File: src/rtl/mac_seq_ctrl_if.sv
// Operand/accumulator bundle between the operand source, mac_seq_ctrl and the accumulator register.
// No latency of its own: a plain wire bundle.
// Backpressure is carried by in_ready; the master side owns start/len/operands and the feedback value.
interface mac_seq_ctrl_if #(
    parameter int OP_W  = 4,
    parameter int ACC_W = 12,
    parameter int CNT_W = 5
);
    logic             start;
    logic [CNT_W-1:0] len;
    logic             in_valid;
    logic             in_ready;
    logic [OP_W-1:0]  a;
    logic [OP_W-1:0]  b;
    logic [ACC_W-1:0] tacc_in;
    logic [ACC_W-1:0] tadd;
    logic             ld_acc;
    logic             busy;
    logic             done;
    logic             ovf;

    modport master (
        output start, len, in_valid, a, b, tacc_in,
        input  in_ready, tadd, ld_acc, busy, done, ovf
    );

    modport slave (
        input  start, len, in_valid, a, b, tacc_in,
        output in_ready, tadd, ld_acc, busy, done, ovf
    );
endinterface

File: src/rtl/mac_seq_ctrl.sv
// Operand sequencer + multiply/add stage feeding a 12-bit accumulator register (MAC_SAT_EN: saturate + sticky ovf).
// Latency: product registered one cycle after handshake, ld_acc the cycle after; done two cycles after the last term.
// Backpressure: in_ready only in RUN; one pair per cycle sustained with no stall, in_valid ignored elsewhere.
module mac_seq_ctrl #(
    parameter int OP_W  = 4,
    parameter int ACC_W = 12,
    parameter int CNT_W = 5
) (
    input  logic           clk,
    input  logic           rst,
    mac_seq_ctrl_if.slave  bus
);
    localparam int PROD_W = 2 * OP_W;
`ifdef MAC_SAT_EN
    localparam int SUM_W = ACC_W + 1;
`else
    localparam int SUM_W = ACC_W;
`endif

    typedef enum logic [1:0] {
        S_IDLE  = 2'd0,
        S_RUN   = 2'd1,
        S_FLUSH = 2'd2,
        S_DONE  = 2'd3
    } state_t;

    state_t              state_q;
    state_t              state_d;
    logic [CNT_W-1:0]    len_q;
    logic [CNT_W-1:0]    cnt_q;
    logic [CNT_W-1:0]    cnt_inc;
    logic [PROD_W-1:0]   prod_q;
    logic                prod_vld_q;
    logic                first_q;
    logic                start_go;
    logic                accept;
    logic [ACC_W-1:0]    acc_term;
    logic [SUM_W-1:0]    sum;
    logic [ACC_W-1:0]    result;

    assign cnt_inc = cnt_q + CNT_W'(1);

    always_ff @(posedge clk or negedge rst) begin
        if (!rst) begin
            state_q <= S_IDLE;
        end else begin
            state_q <= state_d;
        end
    end

    always_comb begin
        state_d      = state_q;
        start_go     = 1'b0;
        accept       = 1'b0;
        bus.in_ready = 1'b0;
        bus.busy     = 1'b1;
        bus.done     = 1'b0;
        case (state_q)
            S_IDLE: begin
                bus.busy = 1'b0;
                if (bus.start) begin
                    start_go = 1'b1;
                    state_d  = (bus.len == '0) ? S_FLUSH : S_RUN;
                end
            end
            S_RUN: begin
                bus.in_ready = 1'b1;
                accept       = bus.in_valid;
                if (accept && (cnt_inc == len_q)) begin
                    state_d = S_FLUSH;
                end
            end
            S_FLUSH: begin
                state_d = S_DONE;
            end
            S_DONE: begin
                bus.done = 1'b1;
                state_d  = S_IDLE;
            end
            default: begin
                state_d = S_IDLE;
            end
        endcase
    end

    // A zero-length burst still issues one load of 0 so the accumulator ends cleared.
    always_ff @(posedge clk or negedge rst) begin
        if (!rst) begin
            len_q      <= '0;
            cnt_q      <= '0;
            prod_q     <= '0;
            prod_vld_q <= 1'b0;
            first_q    <= 1'b0;
        end else if (start_go) begin
            len_q      <= bus.len;
            cnt_q      <= '0;
            prod_q     <= '0;
            first_q    <= 1'b1;
            prod_vld_q <= (bus.len == '0);
        end else if (accept) begin
            prod_q     <= PROD_W'(bus.a) * PROD_W'(bus.b);
            prod_vld_q <= 1'b1;
            first_q    <= (cnt_q == '0);
            cnt_q      <= cnt_inc;
        end else begin
            prod_vld_q <= 1'b0;
        end
    end

    // The first term ignores the feedback, so each burst overwrites the previous result.
    assign acc_term = first_q ? '0 : bus.tacc_in;
    assign sum      = SUM_W'(acc_term) + SUM_W'(prod_q);

`ifdef MAC_SAT_EN
    logic ovf_q;

    assign result = sum[ACC_W] ? {ACC_W{1'b1}} : sum[ACC_W-1:0];

    always_ff @(posedge clk or negedge rst) begin
        if (!rst) begin
            ovf_q <= 1'b0;
        end else if (start_go) begin
            ovf_q <= 1'b0;
        end else if (prod_vld_q && sum[ACC_W]) begin
            ovf_q <= 1'b1;
        end
    end

    assign bus.ovf = ovf_q;
`else
    assign result  = sum;
    assign bus.ovf = 1'b0;
`endif

    assign bus.ld_acc = prod_vld_q;
    assign bus.tadd   = prod_vld_q ? result : '0;

endmodule

File: src/flat_wrapper.sv
// flat-port wrapper written by rule: the top's interface ports become plain ports
module mac_seq_ctrl_flat 
#(
    parameter int OP_W  = 4,
    parameter int ACC_W = 12,
    parameter int CNT_W = 5
)
  (clk, rst, bus_start, bus_len, bus_in_valid, bus_a, bus_b, bus_tacc_in, bus_in_ready, bus_tadd, bus_ld_acc, bus_busy, bus_done, bus_ovf);
  mac_seq_ctrl_if #(.OP_W(OP_W), .ACC_W(ACC_W), .CNT_W(CNT_W)) bus_i ();
  input  logic clk;
  input  logic rst;
  input wire logic [$bits(bus_i.start)-1:0] bus_start;
  input wire logic [$bits(bus_i.len)-1:0] bus_len;
  input wire logic [$bits(bus_i.in_valid)-1:0] bus_in_valid;
  input wire logic [$bits(bus_i.a)-1:0] bus_a;
  input wire logic [$bits(bus_i.b)-1:0] bus_b;
  input wire logic [$bits(bus_i.tacc_in)-1:0] bus_tacc_in;
  output wire logic [$bits(bus_i.in_ready)-1:0] bus_in_ready;
  output wire logic [$bits(bus_i.tadd)-1:0] bus_tadd;
  output wire logic [$bits(bus_i.ld_acc)-1:0] bus_ld_acc;
  output wire logic [$bits(bus_i.busy)-1:0] bus_busy;
  output wire logic [$bits(bus_i.done)-1:0] bus_done;
  output wire logic [$bits(bus_i.ovf)-1:0] bus_ovf;
  assign bus_i.start = bus_start;
  assign bus_i.len = bus_len;
  assign bus_i.in_valid = bus_in_valid;
  assign bus_i.a = bus_a;
  assign bus_i.b = bus_b;
  assign bus_i.tacc_in = bus_tacc_in;
  assign bus_in_ready = bus_i.in_ready;
  assign bus_tadd = bus_i.tadd;
  assign bus_ld_acc = bus_i.ld_acc;
  assign bus_busy = bus_i.busy;
  assign bus_done = bus_i.done;
  assign bus_ovf = bus_i.ovf;
  mac_seq_ctrl #(.OP_W(OP_W), .ACC_W(ACC_W), .CNT_W(CNT_W)) u_core (.clk(clk), .rst(rst), .bus(bus_i));
endmodule
File: config.mk
export PLATFORM = ihp-sg13g2
export DESIGN_NAME = mac_seq_ctrl_flat
export DESIGN_NICKNAME = d
export VERILOG_FILES = /design/src/rtl/mac_seq_ctrl_if.sv /design/src/rtl/mac_seq_ctrl.sv /design/src/flat_wrapper.sv
export SDC_FILE = /design/constraint.sdc
export NUM_CORES = 1
export LEC_CHECK = 0
export ABC_AREA = 1
export BUFFER_PORTS_ARGS = -buffer_cell sg13g2_buf_2
export CAP_MARGIN = 20
export CORE_ASPECT_RATIO = 1.25
export CORE_MARGIN = 20
export CORE_UTILIZATION = 45
export CTS_BUF_LIST = sg13g2_buf_8
export DETAILED_ROUTE_END_ITERATION = 6
export GPL_TIMING_DRIVEN = 0
export MAX_ROUTING_LAYER = Metal4
export PLACE_DENSITY = 0.71
export SLEW_MARGIN = 30
export SYNTH_ARGS = -nofsm -noshare
export SYNTH_HDL_FRONTEND = slang
export SYNTH_SLANG_ARGS = --single-unit
File: constraint.sdc
create_clock -name clk -period 2.95 [get_ports clk]
set_input_delay 0.59 -clock clk [delete_from_list [all_inputs] [get_ports clk]]
set_output_delay 0.59 -clock clk [all_outputs]
set_load 0.01 [all_outputs]
* After elaboration in Yosys (flattened, before gate mapping) *
Cells that the tools add are included.

storage, ports and cells
  output and inout bits = 17
  memories kept = 0
  flip-flop bits (word level) = 22
  logic and storage cells = 41
  memory bits (writable) = 0
  input bits = 29
  bits in read-only memories = 0
  bits in latches = 0

operators by class
  add/subtract/negate cells = 2
  multiply operators = 1
  reduce and logical (&&, ||, !) cells = 6
  equal/unequal tests = 6
  bitwise gates (word level) = 0
  shift-type cells = 0
  magnitude comparators = 0
  div/mod/pow operators = 0
  muxes and demuxes = 20

operators with widths
  kind                 count
  $mux 12              2
  $mux 8               2
  $add 12x8->12        1
  $logic_not 5->1      2
  $mux 1               10
  $mux 5               2
  $mul 4x4->8          1
  $pmux 2 s4           1
  $mux 2               3
  $add 5x1->5 const B  1
  $eq 5x5->1           1
  $eq 2x2->1 const B   2
  $eq 2x1->1 const B   1
  $logic_not 2->1      1
  $ne 2x1->1 const B   1
  $ne 2x2->1 const B   1
  $reduce_and 2->1     1
  $reduce_bool 2->1    1
  $logic_and 1x1->1    1

* Depth between registers and ports, before layout *
Gate-level depths: netlist (run 1).

  depth after elaboration = 5
  mapped depth = 17
  mapped depth without buffers = 17

* Least setup slack after synthesis (run 1) *
Ideal clock, no wire load.

  path kind = input -> output
  from = in bus_tacc_in[0]
  to = out bus_tadd[11]
  cell stages on the path = 15
  path buffers = 0
  data arrival time = 1721 ps
  setup slack = 639 ps
  data required time = 2360 ps
  cell sequence = nand3_1 o21ai_1 nand2_2 nand2_2 nand2_2 nand2_2 nand2_2 nand2_2 nand2_2 nand2_2 nand2_2 o21ai_1 nand3_1 nand2_1 nor2b_2

between the ends
  cells in the longest elaborated chain, start to end = 3

ends and longest elaborated chain
  element          RTL line             source
  start, declared  flat_wrapper.sv:17   input wire logic [$bits(bus_i.tacc_in)-1:0] bus_tacc_in;
  $mux 12          mac_seq_ctrl.sv:111  assign acc_term = first_q ? '0 : bus.tacc_in;
  $add 12x8->12    mac_seq_ctrl.sv:112  assign sum = SUM_W'(acc_term) + SUM_W'(prod_q);
  $mux 12          mac_seq_ctrl.sv:136  assign bus.tadd = prod_vld_q ? result : '0;
  end, declared    flat_wrapper.sv:19   output wire logic [$bits(bus_i.tadd)-1:0] bus_tadd;

Every way passes these cells.

* Worst setup path in the final report (run 1) *
Ends and elaborated chain as after synthesis.

==> impl_metrics.tcl, run 1 <==
set metrics [dict create \
    finalHoldViolCount 0 \
    cts_tree "built" \
    postCtsHoldBufs 0 \
    hold_class "reg2reg" \
    reg2regPathDepth 8 \
    maxCapViolations 0 \
    outcome "finished, final reports clean" \
    min_to "u_core.prod_q[7]" \
    hp-start "u_core.prod_q[7]" \
    layout.nets 362 \
    reg2reg_to "u_core.prod_q[2]" \
    clk_pin_slew_ns 0.03 \
    drive_gt1_frac 0.183 \
    grt_start_max_net_pins 9 \
    die_w_um 116 \
    powerDensity_mw_per_mm2 331 \
    cts_resized 0 \
    final_antenna_net_count 0 \
    via_per_inst 5.35 \
    io_pins 46 \
    track_usage 0.0725 \
    antenna_found_initial 0 \
    min_period_ns 2.62 \
    place_ws_ns 0.328 \
    numCtsBuffers 5 \
    n_antenna_cell 0 \
    drv_fanout 0 \
    syn-cell-area_mm2 0.00325 \
    synth_area_leaders "dfrbpq_1, nand2_1, o21ai_1" \
    globalRoutemetal2Util 0.123 \
    setup-tns-final_ns 0 \
    crit_type "in2out" \
    fin_skew_ns 0.00139 \
    synthMostInstantiatedCell "nand2_1" \
    syn_area_per_cell_um2 11.9 \
    cts.sinks 22 \
    clk_latency_ns 0.14 \
    vias 1783 \
    synthTopCellsByCount "nand2_1, inv_1, o21ai_1" \
    nWellTaps 0 \
    cp.required_ns 2.36 \
    synthDistinctLibCells 25 \
    timing.fmax_mhz 381 \
    hpwlAfterDp_um 4990 \
    synth-seq-cells 22 \
    final_cells 333 \
    synth_flop_cell "dfrbpq_1" \
    cp_max_fo 5 \
    wirelength_um 5800 \
    firstDrtPassIters 4 \
    timing.final.crit_share 0.889 \
    clk_path_buf_depth 2 \
    drcViolationCount 0 \
    io_buffers 44 \
    cts-root-buf "buf_8" \
    worstMarginPinSlew_ns 0.256 \
    die_y_um 135 \
    grt_pass1_wl_um 9240 \
    area_growth_pct 18.0 \
    rsz0062_at_grt "false" \
    row_count 24 \
    cp-end-kind "output port" \
    setup_viol 0 \
    grt_pass1_vias 1822 \
    leakagePower_uw 0.206 \
    core-area_mm2 0.00688 \
    maxSlewHeadroom 0.898 \
    cts_max_level 2 \
    grt_overflow_total 0 \
    r2r-start "u_core.state_q[0]" \
    grt_util_metal3 0.0878 \
    placed_cells 326 \
    syn_nets 303 \
    synthCells 274 \
    gp_congestion 0.700 \
    synth_area_leader_cell "dfrbpq_1" \
    postCtsSetupBuffers 0 \
    crit_path_start_kind "primary input" \
    drtIter0Drc 52 \
    initial_core_util 0.473 \
    dieArea_mm2 0.0157 \
    synth_top_area_frac 0.331 \
    seq_area_frac_synth 0.331 \
    yosysWarnings 1 \
    total_power_uw 1270 \
    ir_worst_vdd_mv 2.64 \
    holdPathStages 2 \
    metal4_usage 0 \
    wire_per_inst_um 17.4 \
    drv_slew 0 \
    busiest_layer "Metal2" \
    reg2reg_slack_ns 1.51 \
    postLayoutSetupSlackWorst_ns 0.329 \
    crit_arrival_ns 2.03 \
]
==> critical path, cell delays in order <==
cell and delay (ns):
buf_2 0.06, nand3_1 0.10, o21ai_1 0.16, nand2_2 0.08
nand2_2 0.05, nand2_2 0.06, nand2_2 0.04, nand2_2 0.06
nand2_2 0.05, nand2_2 0.06, nand2_2 0.04, nand2_2 0.07
o21ai_1 0.24, nand3_1 0.15, nand2_1 0.06, nor2b_2 0.10
buf_2 0.09
==> layout make-up <==
| type | count | area [um^2] |
|---|---|---|
| plain buffers | 3 | 23.6 |
| clock buffers | 5 | 118 |
| clock inverters | 2 | 10.9 |
| fillers | 414 | 3040 |
| inverters | 43 | 247 |
| multi-input cells | 205 | 1900 |
| flip-flops and latches | 22 | 1080 |
| tie cells | 1 | 7.26 |
| repair buffers | 52 | 457 |
==> cells in the final DEF, fill, tap and decap left out, types with 5 or more instances in the layout <==
master,n
dfrbpq_1,22
nor3_1,9
buf_8,5
nand2_1,56
o21ai_1,27
xnor2_1,7
nor2b_1,13
inv_1,44
nand3_1,19
nand2_2,9
xor2_1,9
buf_2,45
buf_1,10
nor2_1,15
a21oi_1,22
==> report_power, final <==
part,total (uW),internal (uW),switching (uW)
sequential,634,573,60.7
clock,196,127,68.8
combinational,440,186,254
==> sequential cells by signal, indices dropped and copies added (netlist names) <==
name and cells:
u_core.prod_q 8, u_core.cnt_q 5, u_core.len_q 5, u_core.state_q 2
u_core.bus.ld_acc 1, u_core.first_q 1
==> cells by family (layout without fill, tap and decap cells) <==
group	count (synthesis)	in the layout	synth area share
AOI/OAI and AO/OA	55	55	0.161
xor gates and xnor gates	16	16	0.0714
buffers and inverters	46	105	0.0831
DFF	22	22	0.331
muxes	2	2	0.0112
other	1	1	0.00223
and+or+nand+nor	132	132	0.340
==> per-layer routing <==
metal | wire, um | vias up | part of all wire
Metal2 | 3080 | 753 | 0.53
Metal5 | 0 | - | 0
Metal1 | - | 1022 | -
Metal3 | 2700 | 8 | 0.47
Metal4 | 26 | 0 | 0.0045
==> per-stage QoR <==
step	hold slack, ns	utilization	cell area, um^2
detailed placement	0.286	0.539	3710
global route	0.312	0.558	3840
finish	0.292	0.558	3840
floorplan	0.268	-	3250
global placement	0.279	0.531	3650
CTS	0.296	0.558	3840
==> worst max path at each step <==
stage	from	end	slack, ns
after floorplan	bus_tacc_in[0]	bus_tadd[11]	0.64
after global placement	bus_tacc_in[0]	bus_tadd[11]	0.38
after detailed placement	bus_tacc_in[0]	bus_tadd[11]	0.33
after CTS	bus_tacc_in[0]	bus_tadd[11]	0.33
after global routing	bus_tacc_in[0]	bus_tadd[11]	0.16
final	bus_tacc_in[0]	bus_tadd[11]	0.33
Power figures use the tool's default switching activity.
==> inputs of run 2 (changes only) <==
--- a/config.mk
+++ b/config.mk
@@ -16,6 +16,7 @@
 export GPL_TIMING_DRIVEN = 0
 export MAX_ROUTING_LAYER = Metal4
 export PLACE_DENSITY = 0.71
+export RECOVER_POWER = 100
 export SLEW_MARGIN = 30
 export SYNTH_ARGS = -nofsm -noshare
 export SYNTH_HDL_FRONTEND = slang
==> impl_metrics.tcl, run 2 (same netlist as run 1, synthesis figures left out) <==
set metrics [dict create \
    r2r-start "u_core.state_q[0]" \
    dr_wl_metal3_um 2660 \
    crit_path_top_delay_cell "o21ai_1" \
    postLayoutSetupSlackWorst_ns 0.289 \
    io_buffers 44 \
    routedLengthmetal2_um 3070 \
    cts_max_level 2 \
    finish.utilization 0.553 \
    critical_path.startpoint "bus_tacc_in[0]" \
    timing.fmax_mhz 376 \
    n_fill_cell 425 \
    crit_end "bus_tadd[11]" \
    crit_arrival_ns 2.07 \
    clk_path_buf_depth 2 \
    layout.nets 362 \
    cts.sinks 22 \
    register_area_mm2 0.00108 \
    clk_latency_ns 0.14 \
    path_common_cell "nand2_2" \
    postCtsSetupBuffers 0 \
    rsz0062_at_grt "false" \
    crit_path_start_kind "primary input" \
    min_period_ns 2.66 \
    via_per_inst 5.32 \
    powerDensity_mw_per_mm2 331 \
    hold_class "reg2reg" \
    drcViolationCount 0 \
    numCtsBuffers 5 \
    cts-root-buf "buf_8" \
    cp_max_fo 5 \
    gp_congestion 0.700 \
    row_count 24 \
    postCtsHoldBufs 0 \
    cts_tree "built" \
    wl_metal4_um 34 \
    crit_type "in2out" \
    n_antenna_cell 0 \
    cp_slowest_stage_delay_ns 0.25 \
    grt_start_max_net_pins 9 \
    fin_skew_ns 0.00146 \
    finalHoldViolCount 0 \
    die_w_um 116 \
    final_antenna_net_count 0 \
    antenna_found_initial 0 \
    area_growth_pct 16.9 \
    reg2reg_to "u_core.prod_q[2]" \
    grt_overflow_total 0 \
    multiInputGateArea_mm2 0.00189 \
    maxSlewHeadroom 0.899 \
    largest_register_ffs 8 \
    reg2regPathDepth 8 \
    place_ws_ns 0.328 \
    outcome "finished, final reports clean" \
    die_y_um 135 \
    reg2reg_slack_ns 1.53 \
    dieArea_mm2 0.0157 \
    nWellTaps 0 \
    drv_fanout 0 \
    reg.largest.list "u_core.prod_q x8, u_core.cnt_q x5, u_core.len_q x5" \
    wire_per_inst_um 17.3 \
    drive_gt1_frac 0.126 \
    firstDrtPassIters 4 \
    initial_core_util 0.473 \
    leakagePower_uw 0.205 \
    cp-end-kind "output port" \
    track_usage 0.0725 \
    grt_pass1_wl_um 9240 \
    setup-tns-final_ns 0 \
    most-common-layout-cells "nand2_1, inv_1, buf_1" \
    drtIter0Drc 52 \
    cts_resized 0 \
    maxCapViolations 0 \
    worstMarginPinSlew_ns 0.252 \
    hpwlAfterDp_um 4990 \
    timing.final.crit_share 0.902 \
    cp.required_ns 2.36 \
    grt_pass1_vias 1822 \
    io_pins 46 \
    clk_pin_slew_ns 0.03 \
    drv_slew 0 \
    core-area_mm2 0.00688 \
    wirelength_um 5760 \
    cp_cell_sequence "buf_2 > nand3_1 > o21ai_1 > nand2_2 > nand2_2 > nand2_2 > nand2_2 > nand2_2 > nand2_2 > nand2_2 > nand2_2 > nand2_1 > o21ai_1 > nand3_1 > nand2_1 > nor2b_2 > buf_1" \
    setup_viol 0 \
    final_common_cell "nand2_1" \
    vias 1770 \
    ir_worst_vdd_mv 1.98 \
    regMostFlops "u_core.prod_q" \
]
-- run 2: cell count changes in the layout (fill, tap and decap cells not counted) --
cell | previous run | this run
buf_1 | 10 | 28
nand2_2 | 9 | 8
buf_2 | 45 | 27
nand2_1 | 56 | 57
-- run 2: layout make-up --
| cell class | count | share of cell area |
|---|---|---|
| Clock buffer | 5 | 0.0310 |
| Sequential cell | 22 | 0.283 |
| Inverter | 43 | 0.0649 |
| Tie cell | 1 | 0.00191 |
| Multi-Input combinational cell | 205 | 0.498 |
| Buffer | 3 | 0.00620 |
| Clock inverter | 2 | 0.00286 |
| Timing Repair Buffer | 52 | 0.112 |
-- run 2: where the power goes --
group,switching [uW],internal [uW]
sequential,60.8,573
combinational,252,178
clock,68.4,127
-- run 2: worst min path at each step --
| stage | from | endpoint | slack [ns] | cells after the start |
|---|---|---|---|---|
| 2_1_floorplan | u_core.cnt_q[4] | u_core.cnt_q[4] | 0.27 | 2 |
| 3_3_place_gp | u_core.cnt_q[4] | u_core.cnt_q[4] | 0.28 | 2 |
| 3_5_place_dp | u_core.cnt_q[4] | u_core.cnt_q[4] | 0.29 | 2 |
| 4_1_cts | u_core.cnt_q[4] | u_core.cnt_q[4] | 0.30 | 2 |
| 5_1_grt | u_core.prod_q[7] | u_core.prod_q[7] | 0.31 | 2 |
| 6_report | u_core.prod_q[7] | u_core.prod_q[7] | 0.29 | 2 |
-- run 2: per-stage QoR --
| step | instance area [um^2] | total power (uW) | hold WS (ns) | std cells |
|---|---|---|---|---|
| floorplan | 3250 | 950 | 0.268 | 274 |
| global placement | 3650 | 1060 | 0.279 | 318 |
| detailed placement | 3710 | 1080 | 0.286 | 326 |
| CTS | 3840 | 1280 | 0.296 | 333 |
| global route | 3800 | 1350 | 0.312 | 333 |
| finish | 3800 | 1260 | 0.292 | 333 |
-- run 2: routing by layer --
layer,track usage,vias up,part of all wire
Metal5,-,-,0
Metal4,0,0,0.0059
Metal3,0.0878,10,0.46
Metal2,0.123,740,0.53
Metal1,-,1020,-
-- run 2: critical path, delay by kind of cell --
| kind | cells | cell delay [ns] |
|---|---|---|
| AO/OA/AOI/OAI | 2 | 0.41 |
| buffers and inverters | 2 | 0.15 |
| AND/OR/NAND/NOR | 13 | 0.94 |
==> inputs of run 3 (changes only) <==
--- a/config.mk
+++ b/config.mk
@@ -10,12 +10,12 @@
 export CAP_MARGIN = 20
 export CORE_ASPECT_RATIO = 1.25
 export CORE_MARGIN = 20
-export CORE_UTILIZATION = 45
+export CORE_UTILIZATION = 40
 export CTS_BUF_LIST = sg13g2_buf_8
 export DETAILED_ROUTE_END_ITERATION = 6
 export GPL_TIMING_DRIVEN = 0
 export MAX_ROUTING_LAYER = Metal4
-export PLACE_DENSITY = 0.71
+export PLACE_DENSITY = 0.65
 export RECOVER_POWER = 100
 export SLEW_MARGIN = 30
 export SYNTH_ARGS = -nofsm -noshare
==> impl_metrics.tcl, run 3 (same netlist as run 1, synthesis figures left out) <==
set metrics [dict create \
    timing.fmax_mhz 373 \
    wirelength_um 5780 \
    min_period_ns 2.68 \
    grt_overflow_total 0 \
    wl_metal4_um 27 \
    worstMarginPinSlew_ns 0.250 \
    fin_skew_ns 0.00169 \
    total_power_uw 1260 \
    wire_per_inst_um 17.3 \
    multiInputGateArea_mm2 0.00189 \
    cts.sinks 22 \
    drtIter0Drc 65 \
    gp_congestion 0.638 \
    firstDrtPassIters 4 \
    grt_pass1_wl_um 9170 \
    reg.largest.list "u_core.prod_q x8, u_core.cnt_q x5, u_core.len_q x5" \
    setup-tns-final_ns 0 \
    ir_worst_vdd_mv 3.57 \
    cts_tree "built" \
    cp-end-kind "output port" \
    n_fill_cell 484 \
    clk_path_buf_depth 2 \
    core-area_mm2 0.00758 \
    n_antenna_cell 0 \
    io_pins 46 \
    final_common_cell "nand2_1" \
    reg2regPathDepth 8 \
    cp_max_fo 5 \
    drv_slew 0 \
    area_growth_pct 16.8 \
    postCtsHoldBufs 0 \
    via_per_inst 5.29 \
    leakagePower_uw 0.248 \
    nWellTaps 0 \
    io_buffers 44 \
    dr_wl_metal3_um 2650 \
    maxSlewHeadroom 0.900 \
    routedLengthmetal2_um 3100 \
    register_area_mm2 0.00108 \
    grt_pass1_vias 1754 \
    outcome "finished, final reports clean" \
    crit_type "in2out" \
    final_antenna_net_count 0 \
    layout.nets 362 \
    numCtsBuffers 5 \
    timing.final.crit_share 0.908 \
    row_count 25 \
    drv_fanout 0 \
    antenna_found_initial 0 \
    postCtsSetupBuffers 0 \
    clk_latency_ns 0.14 \
    track_usage 0.0648 \
    hold_class "reg2reg" \
    final_area_mm2 0.00380 \
    initial_core_util 0.429 \
    holdPathStages 2 \
    drive_gt1_frac 0.126 \
    cts-root-buf "buf_8" \
    maxCapViolations 0 \
    largest_register_ffs 8 \
    clk_pin_slew_ns 0.03 \
    hpwlAfterDp_um 5010 \
    dpl_cell_area_mm2 0.00371 \
    setup_viol 0 \
    finish.utilization 0.502 \
    grt_start_max_net_pins 9 \
    regMostFlops "u_core.prod_q" \
    cts_resized 0 \
    drcViolationCount 0 \
    dieArea_mm2 0.0170 \
    crit_arrival_ns 2.09 \
    finalHoldViolCount 0 \
    cp.required_ns 2.36 \
    holdWs_ns 0.291 \
    topRoutingLayerUsed "Metal4" \
    die_w_um 121 \
    rsz0062_at_grt "false" \
    powerDensity_mw_per_mm2 330 \
    most-common-layout-cells "nand2_1, inv_1, buf_2" \
    cts_max_level 2 \
    crit_path_start_kind "primary input" \
    vias 1762 \
    die_y_um 141 \
]
## run 3: cell count changes in the layout (fill, tap and decap cells not counted)
cell	before	now
buf_1	28	27
nand2_2	8	7
buf_2	27	28
nand2_1	57	58
## run 3: metrics by stage
step,setup WS [ns],std cells
global route,0.104,333
floorplan,0.639,274
global placement,0.365,318
finish,0.271,333
detailed placement,0.341,326
CTS,0.340,333
## run 3: layout make-up
cell class | count | area share
Tie cell | 1 | 0.00191
Clock buffer | 5 | 0.0310
Clock inverter | 2 | 0.00286
Inverter | 43 | 0.0649
Buffer | 3 | 0.00621
Timing Repair Buffer | 52 | 0.112
Sequential cell | 22 | 0.284
Multi-Input combinational cell | 205 | 0.497
## run 3: routing by layer
metal   track usage  vias to the layer above
Metal5            -                        -
Metal1            -                     1021
Metal3       0.0794                       12
Metal4            0                        0
Metal2        0.111                      729
## run 3: final timing paths
path	startpoint	endpoint	slack (ns)
max in group asynchronous	rst	u_core.len_q[1]	2.01
setup / recovery	bus_tacc_in[0]	bus_tadd[11]	0.27
setup reg to reg	u_core.state_q[0]	u_core.prod_q[4]	1.51
min in group asynchronous	rst	u_core.state_q[1]	0.86
hold reg to reg	u_core.cnt_q[4]	u_core.cnt_q[4]	0.29
hold / removal	u_core.cnt_q[4]	u_core.cnt_q[4]	0.29
## run 3: power by group
| group | internal (uW) | switching, uW |
|---|---|---|
| sequential | 573 | 58.9 |
| clock | 127 | 67.9 |
| combinational | 178 | 250 |
| total | 878 | 377 |
## run 3: worst max-delay path: stages
cell     delay, ns
buf_2         0.06
nand3_1       0.10
o21ai_1       0.16
nand2_2       0.08
nand2_2       0.05
nand2_2       0.05
nand2_2       0.04
nand2_2       0.05
nand2_2       0.05
nand2_1       0.08
nand2_2       0.04
nand2_1       0.10
o21ai_1       0.25
nand3_1       0.14
nand2_1       0.06
nor2b_2       0.10
buf_2         0.08
